--- config.mk ---
export PLATFORM = ihp-sg13g2
export DESIGN_NAME = pwm_peripheral_flat
export DESIGN_NICKNAME = d
export VERILOG_FILES = /design/src/rtl/pwm_peripheral_if.sv /design/src/rtl/pwm_peripheral.sv /design/src/flat_wrapper.sv
export SDC_FILE = /design/constraint.sdc
export NUM_CORES = 1
export LEC_CHECK = 0
export BUFFER_PORTS_ARGS = -buffer_cell sg13g2_buf_2
export CORE_ASPECT_RATIO = 0.8
export CORE_MARGIN = 22
export CORE_UTILIZATION = 45
export DETAILED_ROUTE_END_ITERATION = 10
export GPL_ROUTABILITY_DRIVEN = 0
export PLACE_DENSITY = 0.72
export SKIP_LAST_GASP = 1
export SLEW_MARGIN = 20
export SYNTH_ARGS = -nofsm -noshare
export SYNTH_HDL_FRONTEND = slang
export SYNTH_SLANG_ARGS = --single-unit
--- constraint.sdc ---
create_clock -name clk -period 2.65 [get_ports clk]
set_input_delay 0.1325 -clock clk [delete_from_list [all_inputs] [get_ports clk]]
set_output_delay 0.1325 -clock clk [all_outputs]
set_load 0.03 [all_outputs]
--- src/rtl/pwm_peripheral_if.sv ---
// pwm_peripheral_if: control registers in, pin drive and period pulse out
interface pwm_peripheral_if;
  logic [7:0] en_reg_out_7_0;
  logic [7:0] en_reg_out_15_8;
  logic [7:0] en_reg_pwm_7_0;
  logic [7:0] en_reg_pwm_15_8;
  logic [7:0] pwm_duty_cycle;
  logic [15:0] out;
  logic period_start;
  modport master (
    output en_reg_out_7_0, en_reg_out_15_8, en_reg_pwm_7_0, en_reg_pwm_15_8, pwm_duty_cycle,
    input  out, period_start
  );
  modport slave (
    input  en_reg_out_7_0, en_reg_out_15_8, en_reg_pwm_7_0, en_reg_pwm_15_8, pwm_duty_cycle,
    output out, period_start
  );
endinterface

--- src/rtl/pwm_peripheral.sv ---
// pwm_peripheral: 16 pins forced low/high or driven by one shared glitch-free PWM
module pwm_peripheral #(
  parameter int CLK_DIV = 3000
) (
  input logic clk,
  input logic rst,
  pwm_peripheral_if.slave bus
);
  localparam int PW = (CLK_DIV > 1) ? $clog2(CLK_DIV) : 1;
  logic [PW-1:0] presc;
  logic [7:0] pwm_cnt, duty_sh, eff_duty;
  logic [15:0] en_out, en_pwm;
  logic tick, ps, pwm_level;
  assign en_out = {bus.en_reg_out_15_8, bus.en_reg_out_7_0};
  assign en_pwm = {bus.en_reg_pwm_15_8, bus.en_reg_pwm_7_0};
  assign tick = presc == PW'(CLK_DIV - 1);
  assign ps = (presc == '0) && (pwm_cnt == 8'd0);
  // duty is latched at period start so a mid-period write cannot cut a pulse short
  assign eff_duty = ps ? bus.pwm_duty_cycle : duty_sh;
  assign pwm_level = (eff_duty == 8'hFF) || (pwm_cnt < eff_duty);
  always_ff @(posedge clk) begin
    if (rst) begin
      presc <= '0;
      pwm_cnt <= 8'd0;
      duty_sh <= 8'd0;
      bus.out <= 16'h0000;
      bus.period_start <= 1'b0;
    end else begin
      presc <= tick ? '0 : presc + 1'b1;
      if (tick) pwm_cnt <= pwm_cnt + 8'd1;
      if (ps) duty_sh <= bus.pwm_duty_cycle;
      bus.out <= en_out & (~en_pwm | {16{pwm_level}});
      bus.period_start <= ps;
    end
  end
endmodule

--- src/flat_wrapper.sv ---
// flat-port wrapper written by rule: the top's interface ports become plain ports
module pwm_peripheral_flat 
#(
  parameter int CLK_DIV = 3000
)
  (clk, rst, bus_en_reg_out_7_0, bus_en_reg_out_15_8, bus_en_reg_pwm_7_0, bus_en_reg_pwm_15_8, bus_pwm_duty_cycle, bus_out, bus_period_start);
  pwm_peripheral_if bus_i ();
  input logic clk;
  input logic rst;
  input wire logic [$bits(bus_i.en_reg_out_7_0)-1:0] bus_en_reg_out_7_0;
  input wire logic [$bits(bus_i.en_reg_out_15_8)-1:0] bus_en_reg_out_15_8;
  input wire logic [$bits(bus_i.en_reg_pwm_7_0)-1:0] bus_en_reg_pwm_7_0;
  input wire logic [$bits(bus_i.en_reg_pwm_15_8)-1:0] bus_en_reg_pwm_15_8;
  input wire logic [$bits(bus_i.pwm_duty_cycle)-1:0] bus_pwm_duty_cycle;
  output wire logic [$bits(bus_i.out)-1:0] bus_out;
  output wire logic [$bits(bus_i.period_start)-1:0] bus_period_start;
  assign bus_i.en_reg_out_7_0 = bus_en_reg_out_7_0;
  assign bus_i.en_reg_out_15_8 = bus_en_reg_out_15_8;
  assign bus_i.en_reg_pwm_7_0 = bus_en_reg_pwm_7_0;
  assign bus_i.en_reg_pwm_15_8 = bus_en_reg_pwm_15_8;
  assign bus_i.pwm_duty_cycle = bus_pwm_duty_cycle;
  assign bus_out = bus_i.out;
  assign bus_period_start = bus_i.period_start;
  pwm_peripheral #(.CLK_DIV(CLK_DIV)) u_core (.clk(clk), .rst(rst), .bus(bus_i));
endmodule
* Word-level counts from Yosys, hierarchy flattened
Cells that the tools add are included.
** Cells by class
- Add/sub/neg operators :: 2
- Order comparisons :: 1
- Eq/ne operators :: 2
- Multiplexer cells :: 1
- Bitwise operators :: 3
- Reductions and logical operators :: 5
** Operators with widths (number)
- $and 16x16->16 :: 1
- $not 16->16 :: 1
- $or 16x16->16 :: 1
- $add 12x1->12 const B :: 1
- $eq 12x12->1 const B :: 1
- $logic_not 12->1 :: 1
- $add 8x1->8 const B :: 1
- $eq 8x8->1 const B :: 1
- $logic_not 8->1 :: 1
- $lt 8x8->1 :: 1
- $mux 8 :: 1
- $reduce_or 2->1 :: 1
- $logic_and 1x1->1 :: 1
- $logic_or 1x1->1 :: 1
** Word-level totals
- Register bits after elaboration :: 45
- Bits of input ports :: 42
- Output and inout bits :: 17

* Depth between registers and ports, before layout
Gate-level depths: netlist of run 1.
- Depth after elaboration :: 7
- Mapped depth :: 11
- Gate-level depth less buffers :: 8

* Worst setup path before layout of run 1
Ideal clock, no wire load.
- Path kind :: flip-flop to flip-flop
- From :: reg u_core.pwm_cnt[5]
- To :: reg u_core.bus.out[0] (netlist name)
- Library setup time :: 0.120 ns
- Data arrival time :: 1.487 ns
- Required time :: 2.530 ns
- Slack :: 1.044 ns
- Cell stages (with the launch flop) :: 12
- Clock period less this slack :: 1.606 ns
- Path through :: dfrbpq_1 -> or4_1 -> nor4_2 -> and2_2 -> buf_8 -> nand3b_1 -> nand4_1 -> a221oi_1 -> or4_1 -> buf_8 -> buf_16 -> a21oi_2
** On the way
- Word-level cells in the longest chain between the ends :: 7
** RTL lines
- from (decl) :: line pwm_peripheral.sv:11 : logic [7:0] pwm_cnt, duty_sh, eff_duty;
- from (signal assigned) :: line pwm_peripheral.sv:30 : if (tick) pwm_cnt <= pwm_cnt + 8'd1;
- $logic_not 8->1 :: line pwm_peripheral.sv:17 : assign ps = (presc == '0) && (pwm_cnt == 8'd0);
- $logic_and 1x1->1 :: line pwm_peripheral.sv:17
- $mux 8 :: line pwm_peripheral.sv:19 : assign eff_duty = ps ? bus.pwm_duty_cycle : duty_sh;
- $lt 8x8->1 or $eq 8x8->1 (tied branches) :: line pwm_peripheral.sv:20 : assign pwm_level = (eff_duty == 8'hFF) || (pwm_cnt < eff_duty);
- $logic_or 1x1->1 (*) :: line pwm_peripheral.sv:20
- $or 16x16->16 (*) :: line pwm_peripheral.sv:32 : bus.out <= en_out & (~en_pwm | {16{pwm_level}});
- $and 16x16->16 (*) :: line pwm_peripheral.sv:32
Mark *: on every way between the ends. The rest lies on a longest branch, timed or not.
A chain may end at the register's enable or synchronous reset.

* Worst setup path in the final report of run 1
- From :: reg u_core.pwm_cnt[5]
- To :: reg u_core.bus.out[3] (netlist name)
** On the way
- Word-level cells in the longest chain between the ends :: 7
** RTL lines (line)
- $logic_not 8->1 :: pwm_peripheral.sv:17
- $logic_and 1x1->1 :: pwm_peripheral.sv:17
- $mux 8 :: pwm_peripheral.sv:19
- $lt 8x8->1 or $eq 8x8->1 (tied branches) :: pwm_peripheral.sv:20
- $logic_or 1x1->1 (*) :: pwm_peripheral.sv:20
- $or 16x16->16 (*) :: pwm_peripheral.sv:32
- $and 16x16->16 (*) :: pwm_peripheral.sv:32
Marked as above.

==> results of run 1 <==
==> power breakdown <==
part | internal (mW) | switching (mW)
clock network | 0.128 | 0.146
registers | 0.954 | 0.0112
logic | 0.0644 | 0.0805
total | 1.15 | 0.238
==> registers in the layout, summed over array words and instances, names as in the netlist <==
signal                   flops
u_core.duty_sh               8
u_core.bus.out              16
u_core.pwm_cnt               8
u_core.bus.period_start      1
u_core.presc                12
==> cells by family after synthesis <==
family,Yosys count
other cells,1
buf+inv,19
simple gates,106
mux,1
xor+xnor,19
compound gates,35
flops,45
==> cell type report <==
cell class                      instances  area (sq um)
Clock buffer                            9         130.6
Tie cell                               45         326.6
Clock inverter                          3         16.33
Fill cell                             488          3825
Multi-Input combinational cell        161          1658
Timing Repair Buffer                   69         606.0
Inverter                               10         54.43
Sequential cell                        45          2205
==> worst min-delay path by stage <==
stage | end | slack (ns) | cells after the start
after floorplan | u_core.bus.out[0] | 0.20 | 1
after global placement | u_core.bus.out[4] | 0.26 | 2
after detailed placement | u_core.bus.out[7] | 0.27 | 2
after CTS | u_core.bus.out[5] | 0.02 | 2
after global routing | u_core.bus.out[5] | 0.0002 | 2
final | u_core.bus.out[5] | 0.03 | 2
==> routing by layer <==
metal   part of all wire, %  vias to the layer above
Metal1                    -                      980
Metal2                   57                      734
Metal3                   42                       16
Metal4                  1.0                        0
Metal5                    0                        -
==> Yosys cell counts <==
library cell / instances / share of area, %
sg13g2_xnor2_1: 13 / 4.6
sg13g2_nor4_1: 1 / 0.27
sg13g2_buf_16: 1 / 1.1
sg13g2_inv_1: 10 / 1.3
sg13g2_nand2_1: 13 / 2.3
sg13g2_or4_1: 5 / 1.8
sg13g2_nor2b_1: 3 / 0.67
sg13g2_a221oi_1: 1 / 0.36
sg13g2_nor4_2: 1 / 0.54
sg13g2_a22oi_1: 3 / 0.80
sg13g2_buf_1: 6 / 1.1
sg13g2_nand3_1: 8 / 1.8
sg13g2_or2_1: 1 / 0.22
sg13g2_and4_1: 3 / 1.1
sg13g2_tiehi: 1 / 0.18
sg13g2_nand3b_1: 3 / 0.94
sg13g2_a21o_1: 1 / 0.31
sg13g2_and2_1: 3 / 0.67
sg13g2_and2_2: 1 / 0.27
sg13g2_nor3_1: 4 / 0.89
sg13g2_o21ai_1: 3 / 0.67
sg13g2_nor2_1: 26 / 4.6
sg13g2_xor2_1: 6 / 2.1
sg13g2_buf_8: 2 / 1.2
sg13g2_nand4_1: 5 / 1.3
sg13g2_mux2_1: 1 / 0.45
sg13g2_nand2b_1: 27 / 6.0
sg13g2_dfrbpq_1: 45 / 54
sg13g2_or3_1: 2 / 0.63
sg13g2_a21oi_1: 17 / 3.8
sg13g2_a21oi_2: 10 / 3.6
==> through the flow <==
step | setup slack (ns) | total power, mW
2_1_floorplan | 1.044 | 1.083
3_3_place_gp | 0.5286 | 1.119
3_5_place_dp | 0.4607 | 1.122
4_1_cts | 0.4420 | 1.397
5_1_grt | 0.2780 | 1.433
6_report | 0.4648 | 1.385
==> worst register-to-register path, stage delays in order, from the launching register on <==
cell and delay, ns:
sg13g2_dfrbpq_1 0.22, sg13g2_or4_1 0.23, sg13g2_nor4_2 0.19, sg13g2_and2_2 0.19, sg13g2_buf_1 0.16, sg13g2_or4_1 0.14
sg13g2_nand4_1 0.16, sg13g2_a221oi_1 0.19, sg13g2_or4_1 0.19, sg13g2_buf_1 0.27, sg13g2_a21oi_2 0.11
==> flow_metrics.py, run 1 <==
metrics = {
    "logic_synthesis": {
        "simple_gate_portion_of_the_synthesized_area_pct": 24.08,
        "yosys.area_share.xor_xnor_pct": 6.792,
        "syn-cell-area_sq_mm": 0.004061,
        "combinational_family_with_the_most_area_after_synthesis": "simple AND/OR/NAND/NOR gates",
        "synth.ff_latch_count": 45,
        "mean_area_per_synthesized_cell_sq_um": 17.97,
        "post_synth_mux_area_share_pct": 0.4468,
        "yosysWarnings": 1,
        "synth_cell_types": 31,
        "syn-instance-count": 226,
        "synth-compound-area-share_pct": 9.515,
        "yosysSeqAreaShare_pct": 54.29,
    },
    "setup_path": {
        "timing.critical_path.to_type": "register",
        "worstSetupPathDepth": 10,
        "worstRegToRegCells": 10,
        "critical_path.startpoint_type": "register",
        "cp.buffers_inverters": 2,
        "rr_startpoint": "u_core.pwm_cnt[5]",
        "path_delay_family": "simple AND/OR/NAND/NOR gates",
        "cp_cell_sequence": "or4_1, nor4_2, and2_2, buf_1, or4_1, nand4_1, a221oi_1, or4_1, buf_1, a21oi_2",
        "critical-path-max-stage-delay_ns": 0.27,
        "critical_path.slowest_cell": "sg13g2_buf_1",
        "critical_path.endpoint": "u_core.bus.out[3]",
        "critPathMaxFanout": 8,
        "critical_path_type": "register to register",
        "timing.reg2reg.setup_slack_ns": 0.46,
        "critPathArrivalTime_ns": 2.29,
        "worst_ep_required_time_ns": 2.75,
        "startpoint": "u_core.pwm_cnt[5]",
        "r2r_end": "u_core.bus.out[3]",
        "critical_path.most_common_cell": "sg13g2_or4_1",
    },
    "sta": {
        "rsz0062_at_grt": "no",
        "min_period_ns": 2.185,
        "tightestPinTransition_ns": 0.2966,
        "slew_headroom_pct": 88.17,
        "final_hold_viol_count": 0,
        "report.final.setup_viol": 0,
        "number_of_max_fanout_violations_in_the_final_report": 0,
        "final.period_utilization_pct": 82.46,
        "fin_max_slew_vios": 0,
        "timing.fmax_mhz": 457.6,
        "fin_tns_setup_ns": 0,
        "clock-skew-final_ns": 0.006710,
        "worst_hold_slack_ns": 0.03040,
    },
    "final_layout": {
        "synthToLayoutAreaGrowth_pct": 23.06,
        "stdcell_count": 342,
        "layout.cells.most_common_list": "58 x sg13g2_buf_2, 45 x sg13g2_dfrbpq_1, 45 x sg13g2_tiehi, 27 x sg13g2_nand2b_1, 26 x sg13g2_nor2_1",
        "postLayoutCellArea_sq_mm": 0.004997,
        "final_core_utilization_pct": 56.64,
        "layout_commonest_cell": "sg13g2_buf_2",
        "final_net_count": 383,
        "antenna-diode-count": 0,
        "drive_above_1_share_pct": 23.10,
    },
    "status": {
        "outcome": "completed",
    },
    "global_route": {
        "grt.busiest_layer": "Metal2",
        "global_route_usage_over_all_layers_pct": 5.294,
        "use_metal2_pct": 13.22,
        "first_global_vias": 1879,
        "metal3_usage_pct": 8.552,
        "grt_first_pass_wirelength_microns": 11250,
        "gr-total-overflow": 0,
        "grt_antenna_before_repair": 0,
        "use_metal4_pct": 0,
        "maximum_number_of_pins_on_one_net_before_global_route_repair": 9,
    },
    "pwr": {
        "p_leak_nw": 259.9,
        "worst_case_vdd_ir_drop_mv": 5.032,
        "power_per_cell_area_mw_per_mm2": 277.1,
    },
    "cts": {
        "clock_tree.buffer_depth": 2,
        "postCtsSetupBuffers": 0,
        "cts_hold_buf": 0,
        "cts.root.buffer_cell": "sg13g2_buf_4",
        "cts_tree": "built",
        "worst_skew_late_latency_ns": 0.23,
        "clock_sinks": 45,
        "cts.reportedPaths.clkPinSlew_ns": 0.04,
        "tritoncts.num_buffers": 9,
        "cts_resized": 0,
        "cts_htree_levels": 3,
    },
    "place": {
        "postPlaceCellArea_sq_mm": 0.004850,
        "dp_cells": 330,
        "dp.final_hpwl_microns": 5919,
        "io_buffer_count": 58,
    },
    "floorplan": {
        "well_tap_count": 0,
        "core_sq_mm": 0.008822,
        "initial_core_util_pct": 46.03,
        "design.portCount": 59,
        "dieArea_sq_mm": 0.01937,
        "row_count": 22,
        "die_height_microns": 129.0,
        "die_width_microns": 150.2,
    },
    "route": {
        "route.metal3.wl_microns": 3001,
        "vias_per_cell": 5.058,
        "metal4_wirelength_microns": 72,
        "drcViolationCount": 0,
        "drt-total-wl_microns": 7163,
        "drt_first_pass_iters": 4,
        "postRouteAntennaNets": 0,
        "drtIter0Drc": 102,
        "dr_total_vias": 1730,
        "metal2_layer_wirelength_in_the_final_routing_microns": 4089,
        "wl_per_cell_microns": 20.94,
    },
    "run": {
        "drv_cap": 0,
    },
    "worst_hold_path": {
        "holdCritStartpoint": "bus_en_reg_pwm_7_0[5]",
        "hold_path_class": "primary input to register",
    },
}
(Power assumes the default switching activity.)
==> run 2: changes to the inputs <==
Settings changed: ABC_AREA from default to 1.
Clock period 2.65 ns to 2.22 ns, I/O delays scaled along.
==> run 2 against run 1 <==
  * Maximum frequency up 13%
  * Sequential power is 18% higher
  * Flip-flop and latch count did not move
  * Setup slack worse by 0.17 ns
  * Clock power increased by 19%
  * Highest routed layer unchanged
  * Critical path type unchanged
  * Synthesized cell count up 17%
  * Final cell count is 11% higher
==> flow_metrics.py, run 2 <==
metrics = {
    "status": {
        "outcome": "completed",
    },
    "sta": {
        "fin_tns_setup_ns": 0,
        "tightestPinTransition_ns": 0.2451,
        "final_hold_viol_count": 0,
        "rsz0062_at_grt": "no",
        "fin_max_slew_vios": 0,
        "setup_slack_ns": 0.2912,
        "min_period_ns": 1.929,
        "timing.fmax_mhz": 518.5,
        "final.period_utilization_pct": 86.88,
        "worst_hold_slack_ns": 0.06140,
        "clock-skew-final_ns": 0.004881,
        "number_of_max_fanout_violations_in_the_final_report": 0,
        "report.final.setup_viol": 0,
        "slew_headroom_pct": 90.23,
    },
    "setup_path": {
        "cp_cell_sequence": "nor2_2, nand2_2, nor2_2, nand3_1, buf_1, nand2b_1, o21ai_1, nor3_1, nand4_1, a21o_1, nand2_2, buf_1, nor2b_2, nor2b_1",
        "critical_path.slowest_cell": "sg13g2_dfrbpq_1",
        "worst_ep_required_time_ns": 2.32,
        "critical_path.startpoint_type": "register",
        "critPathArrivalTime_ns": 2.03,
        "critical-path-max-stage-delay_ns": 0.24,
        "timing.reg2reg.setup_slack_ns": 0.29,
        "timing.critical_path.to_type": "register",
        "critical_path_type": "register to register",
        "critPathMaxFanout": 8,
    },
    "floorplan": {
        "die_height_microns": 128.9,
        "design.portCount": 59,
        "core_sq_mm": 0.008822,
        "die_width_microns": 150.2,
        "dieArea_sq_mm": 0.01937,
        "row_count": 22,
        "well_tap_count": 0,
        "initial_core_util_pct": 46.01,
    },
    "cts": {
        "cts_htree_levels": 3,
        "cts.reportedPaths.clkPinSlew_ns": 0.05,
        "worst_skew_late_latency_ns": 0.23,
        "cts.root.buffer_cell": "sg13g2_buf_4",
        "cts_tree": "built",
        "cts_resized": 0,
        "tritoncts.num_buffers": 9,
        "clock_sinks": 45,
        "postCtsSetupBuffers": 0,
        "cts_hold_buf": 0,
        "clock_tree.buffer_depth": 2,
    },
    "final_layout": {
        "layout.filler_cells": 512,
        "antenna-diode-count": 0,
        "synthToLayoutAreaGrowth_pct": 24.23,
        "postLayoutCellArea_sq_mm": 0.005042,
        "drive_above_1_share_pct": 24.15,
        "largest-register": "u_core.bus.out",
        "layout_commonest_cell": "sg13g2_buf_2",
        "largest_register_ffs": 16,
        "layout.cells.most_common_list": "58 x sg13g2_buf_2, 45 x sg13g2_dfrbpq_1, 45 x sg13g2_tiehi, 43 x sg13g2_nor2_1, 40 x sg13g2_nor2b_1",
        "biggest_regs": "u_core.bus.out x16, u_core.presc x12",
        "final_net_count": 422,
        "stdcell_count": 381,
    },
    "route": {
        "drt-total-wl_microns": 7139,
        "dr_total_vias": 1781,
        "drcViolationCount": 0,
        "route.metal3.wl_microns": 3321,
        "drtIter0Drc": 50,
        "postRouteAntennaNets": 0,
        "vias_per_cell": 4.675,
        "metal4_wirelength_microns": 85,
        "wl_per_cell_microns": 18.74,
        "metal2_layer_wirelength_in_the_final_routing_microns": 3732,
        "drt_first_pass_iters": 4,
    },
    "pwr": {
        "part_of_the_power_in_registers_pct": 69.9,
        "worst_case_vdd_ir_drop_mv": 3.199,
        "switch_pwr_mw": 0.2704,
        "clock_power_share_pct": 20.0,
        "power_per_cell_area_mw_per_mm2": 323.4,
        "swShare_pct": 16.58,
        "p_leak_nw": 255.9,
        "share_comb_of_total_power_pct": 10.1,
        "power_report.internal_total_mw": 1.360,
    },
    "logic_synthesis": {
        "synth_ff_type": "sg13g2_dfrbpq_1",
        "yosysSeqAreaShare_pct": 54.32,
        "syn-instance-count": 265,
        "syn-cell-area_sq_mm": 0.004059,
        "synth_area_leader_cell": "sg13g2_dfrbpq_1",
        "synth_cell_types": 24,
        "yosys.area.top_type_share_pct": 54.32,
        "post_synth_most_frequent_cells": "45 x sg13g2_dfrbpq_1, 43 x sg13g2_nor2_1, 40 x sg13g2_nor2b_1",
        "mean_area_per_synthesized_cell_sq_um": 15.32,
        "largest_cells_by_area_after_synthesis": "sg13g2_dfrbpq_1 54%, sg13g2_nor2b_1 8.9%, sg13g2_nor2_1 7.7%",
        "yosysWarnings": 1,
        "synth.most_common_cell": "sg13g2_dfrbpq_1",
        "synth.ff_latch_count": 45,
    },
    "global_route": {
        "maximum_number_of_pins_on_one_net_before_global_route_repair": 9,
        "first_global_vias": 1926,
        "grt_antenna_before_repair": 0,
        "gr-total-overflow": 0,
        "global_route_usage_over_all_layers_pct": 5.443,
        "grt_first_pass_wirelength_microns": 11360,
    },
    "place": {
        "io_buffer_count": 58,
        "postPlaceCellArea_sq_mm": 0.004895,
        "dp_cells": 369,
        "setup_slack_at_placement_ns": 0.3146,
        "dp.final_hpwl_microns": 5952,
    },
    "run": {
        "drv_cap": 0,
    },
    "worst_hold_path": {
        "hold_path_class": "primary input to register",
    },
}
## run 2: changes by cell type in the layout (fill, tap and decap cells not counted), sizes merged, moves of 4 or more
cell	change
nor2b	+47
nor3	+14
nand4	-4
nor2	+25
nand2b	-19
xor2	-6
nand2	+24
inv	+17
or4	-5
xnor2	-12
a21oi	-25
## run 2: final timing paths
| check | from | endpoint | depth (start not counted) |
|---|---|---|---|
| setup / recovery | u_core.pwm_cnt[3] | u_core.bus.out[1] | 14 |
| hold reg to reg | u_core.presc[0] | u_core.presc[0] | 1 |
| hold / removal | rst | u_core.pwm_cnt[5] | 2 |
| setup reg to reg | u_core.pwm_cnt[3] | u_core.bus.out[1] | 14 |
## run 2: layer usage
| metal | track usage (%) | up-vias | part of all wire, % |
|---|---|---|---|
| Metal1 | - | 1040 | - |
| Metal2 | 13.12 | 728 | 52 |
| Metal3 | 9.145 | 13 | 47 |
| Metal4 | 0 | 0 | 1.2 |
| Metal5 | 0 | - | 0 |
## run 2: layout make-up
type	count	area [sq um]	share of cell area, %
sequential	45	2205	43.72
clock buffer	9	130.6	2.591
multi-input combinational	185	1624	32.21
timing repair buffer	67	591.5	11.73
clock inverter	3	16.33	0.3239
tie	45	326.6	6.477
inverter	27	148.8	2.951
## run 2: kinds of logic after synthesis
kind of cell / count (synthesis) / synth area share, %
flip-flops: 45 / 54.32
AO/OA/AOI/OAI: 11 / 2.679
buffers and inverters: 34 / 5.499
other: 1 / 0.1788
AND/OR/NAND/NOR: 173 / 36.97
XOR/XNOR: 1 / 0.3576
## run 2: power by group through the flow
| stage | combinational (mW) | clock [mW] | sequential, mW |
|---|---|---|---|
| finish | 0.164 | 0.326 | 1.14 |
| global placement | 0.161 | 0 | 1.15 |
| global route | 0.182 | 0.376 | 1.14 |
| detailed placement | 0.164 | 0 | 1.15 |
| floorplan | 0.0935 | 0 | 1.17 |
| CTS | 0.164 | 0.341 | 1.14 |
## run 2: worst max-delay path, delay by kind of cell (launching register included)
| family | cells | cell delay (ns) |
|---|---|---|
| compound gates | 2 | 0.25 |
| simple gates | 10 | 0.92 |
| flops | 1 | 0.24 |
| buf+inv | 2 | 0.39 |
## run 2: stage by stage
step           utilization (%)  power (mW)
6_report                 57.16       1.631
5_1_grt                  57.16       1.698
4_1_cts                  57.16       1.646
3_5_place_dp             55.49       1.318
3_3_place_gp             55.49       1.314
2_1_floorplan                -       1.262
==> run 3: changes to the inputs <==
Settings changed: MAX_ROUTING_LAYER from default to Metal4.
==> run 3 against run 2 <==
  * Routed wire length decreased by 0.18%
  * First-iteration DRC count increased by 6.0%
  * Power barely moved
  * Combinational power about the same
  * Critical path type unchanged
  * Largest cell class unchanged
  * Largest power group unchanged
==> flow_metrics.py, run 3 (synthesis gave the netlist of run 2 again) <==
metrics = {
    "status": {
        "outcome": "completed",
    },
    "run": {
        "drv_cap": 0,
    },
    "route": {
        "drt_first_pass_iters": 4,
        "drtIter0Drc": 53,
        "wl_per_cell_microns": 18.70,
        "drcViolationCount": 0,
        "vias_per_cell": 4.627,
        "dr_total_vias": 1763,
        "drt-total-wl_microns": 7126,
        "postRouteAntennaNets": 0,
    },
    "global_route": {
        "grt_first_pass_wirelength_microns": 11410,
        "metal3_usage_pct": 9.108,
        "use_metal4_pct": 0,
        "first_global_vias": 1930,
        "grt.busiest_layer": "Metal2",
        "use_metal2_pct": 13.25,
        "gr-total-overflow": 0,
        "maximum_number_of_pins_on_one_net_before_global_route_repair": 9,
        "grt_antenna_before_repair": 0,
        "global_route_usage_over_all_layers_pct": 7.620,
    },
    "sta": {
        "final_hold_viol_count": 0,
        "report.final.setup_viol": 0,
        "tightestPinTransition_ns": 0.2408,
        "rsz0062_at_grt": "no",
        "final.period_utilization_pct": 86.34,
        "number_of_max_fanout_violations_in_the_final_report": 0,
        "timing.fmax_mhz": 521.7,
        "clock-skew-final_ns": 0.004247,
        "worst_hold_slack_ns": 0.06378,
        "fin_max_slew_vios": 0,
        "fin_tns_setup_ns": 0,
        "min_period_ns": 1.917,
        "slew_headroom_pct": 90.40,
    },
    "pwr": {
        "share_comb_of_total_power_pct": 10.1,
        "power_per_cell_area_mw_per_mm2": 323.2,
        "switch_pwr_mw": 0.2693,
        "clock_power_share_pct": 19.9,
        "worst_case_vdd_ir_drop_mv": 3.200,
        "part_of_the_power_in_registers_pct": 70.0,
        "p_leak_nw": 255.9,
        "swShare_pct": 16.52,
        "power_report.internal_total_mw": 1.360,
    },
    "worst_hold_path": {
        "worstHoldEndpoint": "u_core.pwm_cnt[5]",
        "hold_path_class": "primary input to register",
        "holdCritStartpoint": "rst",
        "worstHoldPathCells": 2,
    },
    "floorplan": {
        "core_sq_mm": 0.008822,
        "row_count": 22,
        "initial_core_util_pct": 46.01,
        "dieArea_sq_mm": 0.01937,
        "design.portCount": 59,
        "well_tap_count": 0,
        "die_height_microns": 128.9,
        "die_width_microns": 150.2,
    },
    "setup_path": {
        "rr_startpoint": "u_core.pwm_cnt[3]",
        "cp.buffers_inverters": 2,
        "worstSetupPathDepth": 14,
        "r2r_end": "u_core.bus.out[1]",
        "critical_path.slowest_cell": "sg13g2_dfrbpq_1",
        "critPathMaxFanout": 8,
        "cp_cell_sequence": "nor2_2, nand2_2, nor2_2, nand3_1, buf_1, nand2b_1, o21ai_1, nor3_1, nand4_1, a21o_1, nand2_2, buf_1, nor2b_2, nor2b_1",
        "timing.critical_path.to_type": "register",
        "critical_path_type": "register to register",
        "path_delay_family": "simple AND/OR/NAND/NOR gates",
        "critical_path.startpoint_type": "register",
        "worst_ep_required_time_ns": 2.32,
        "worstRegToRegCells": 14,
        "critPathArrivalTime_ns": 2.02,
        "critical-path-max-stage-delay_ns": 0.23,
        "timing.reg2reg.setup_slack_ns": 0.30,
    },
    "final_layout": {
        "layout.cells.most_common_list": "58 x sg13g2_buf_2, 45 x sg13g2_dfrbpq_1, 45 x sg13g2_tiehi, 43 x sg13g2_nor2_1, 40 x sg13g2_nor2b_1",
        "synthToLayoutAreaGrowth_pct": 24.23,
        "antenna-diode-count": 0,
        "biggest_regs": "u_core.bus.out x16, u_core.presc x12",
        "layout_commonest_cell": "sg13g2_buf_2",
        "layout.filler_cells": 512,
        "final_net_count": 422,
        "final_core_utilization_pct": 57.16,
        "largest_register_ffs": 16,
        "largest-register": "u_core.bus.out",
        "drive_above_1_share_pct": 24.15,
    },
    "place": {
        "dp.final_hpwl_microns": 5952,
        "io_buffer_count": 58,
    },
    "cts": {
        "clock_tree.buffer_depth": 2,
        "worst_skew_late_latency_ns": 0.23,
        "cts.root.buffer_cell": "sg13g2_buf_4",
        "cts_htree_levels": 3,
        "cts_hold_buf": 0,
        "cts_resized": 0,
        "cts_tree": "built",
        "cts.reportedPaths.clkPinSlew_ns": 0.05,
        "postCtsSetupBuffers": 0,
        "clock_sinks": 45,
        "tritoncts.num_buffers": 9,
    },
}
-- run 3: worst max path at each step --
stage	slack (ns)	endpoint	startpoint
floorplan	0.73	u_core.bus.out[0]	u_core.pwm_cnt[2]
global placement	0.38	u_core.bus.out[14]	u_core.pwm_cnt[3]
detailed placement	0.31	u_core.bus.out[3]	u_core.pwm_cnt[3]
CTS	0.29	u_core.bus.out[1]	u_core.pwm_cnt[3]
global route	0.11	u_core.bus.out[3]	u_core.pwm_cnt[3]
finish	0.30	u_core.bus.out[1]	u_core.pwm_cnt[3]
-- run 3: power groups by stage --
stage / logic (mW) / clock network [mW] / registers, mW
after floorplan: 0.0935 / 0 / 1.17
after global placement: 0.161 / 0 / 1.15
after detailed placement: 0.164 / 0 / 1.15
after CTS: 0.164 / 0.341 / 1.14
after global routing: 0.182 / 0.379 / 1.14
final: 0.164 / 0.325 / 1.14
-- run 3: metal layers --
metal   routed length [microns]  vias to the layer above
Metal1                        -                     1040
Metal2                     3693                      706
Metal3                     3323                       17
Metal4                      109                        0
Metal5                        0                        -
-- run 3: metrics by stage --
step                total power, mW  instance area, sq um  instances  setup slack [ns]
floorplan                     1.262                  4378        309            0.7290
global placement              1.314                  4895        369            0.3826
detailed placement            1.318                  4895        369            0.3146
CTS                           1.646                  5042        381            0.2896
global route                  1.701                  5042        381            0.1056
finish                        1.630                  5042        381            0.3033
-- run 3: layout make-up --
class | count | area (sq um) | area share [%]
clock buffer | 9 | 130.6 | 2.591
clock inverter | 3 | 16.33 | 0.3239
inverter | 27 | 148.8 | 2.951
multi-input combinational | 185 | 1624 | 32.21
sequential | 45 | 2205 | 43.72
tie | 45 | 326.6 | 6.477
timing repair buffer | 67 | 591.5 | 11.73
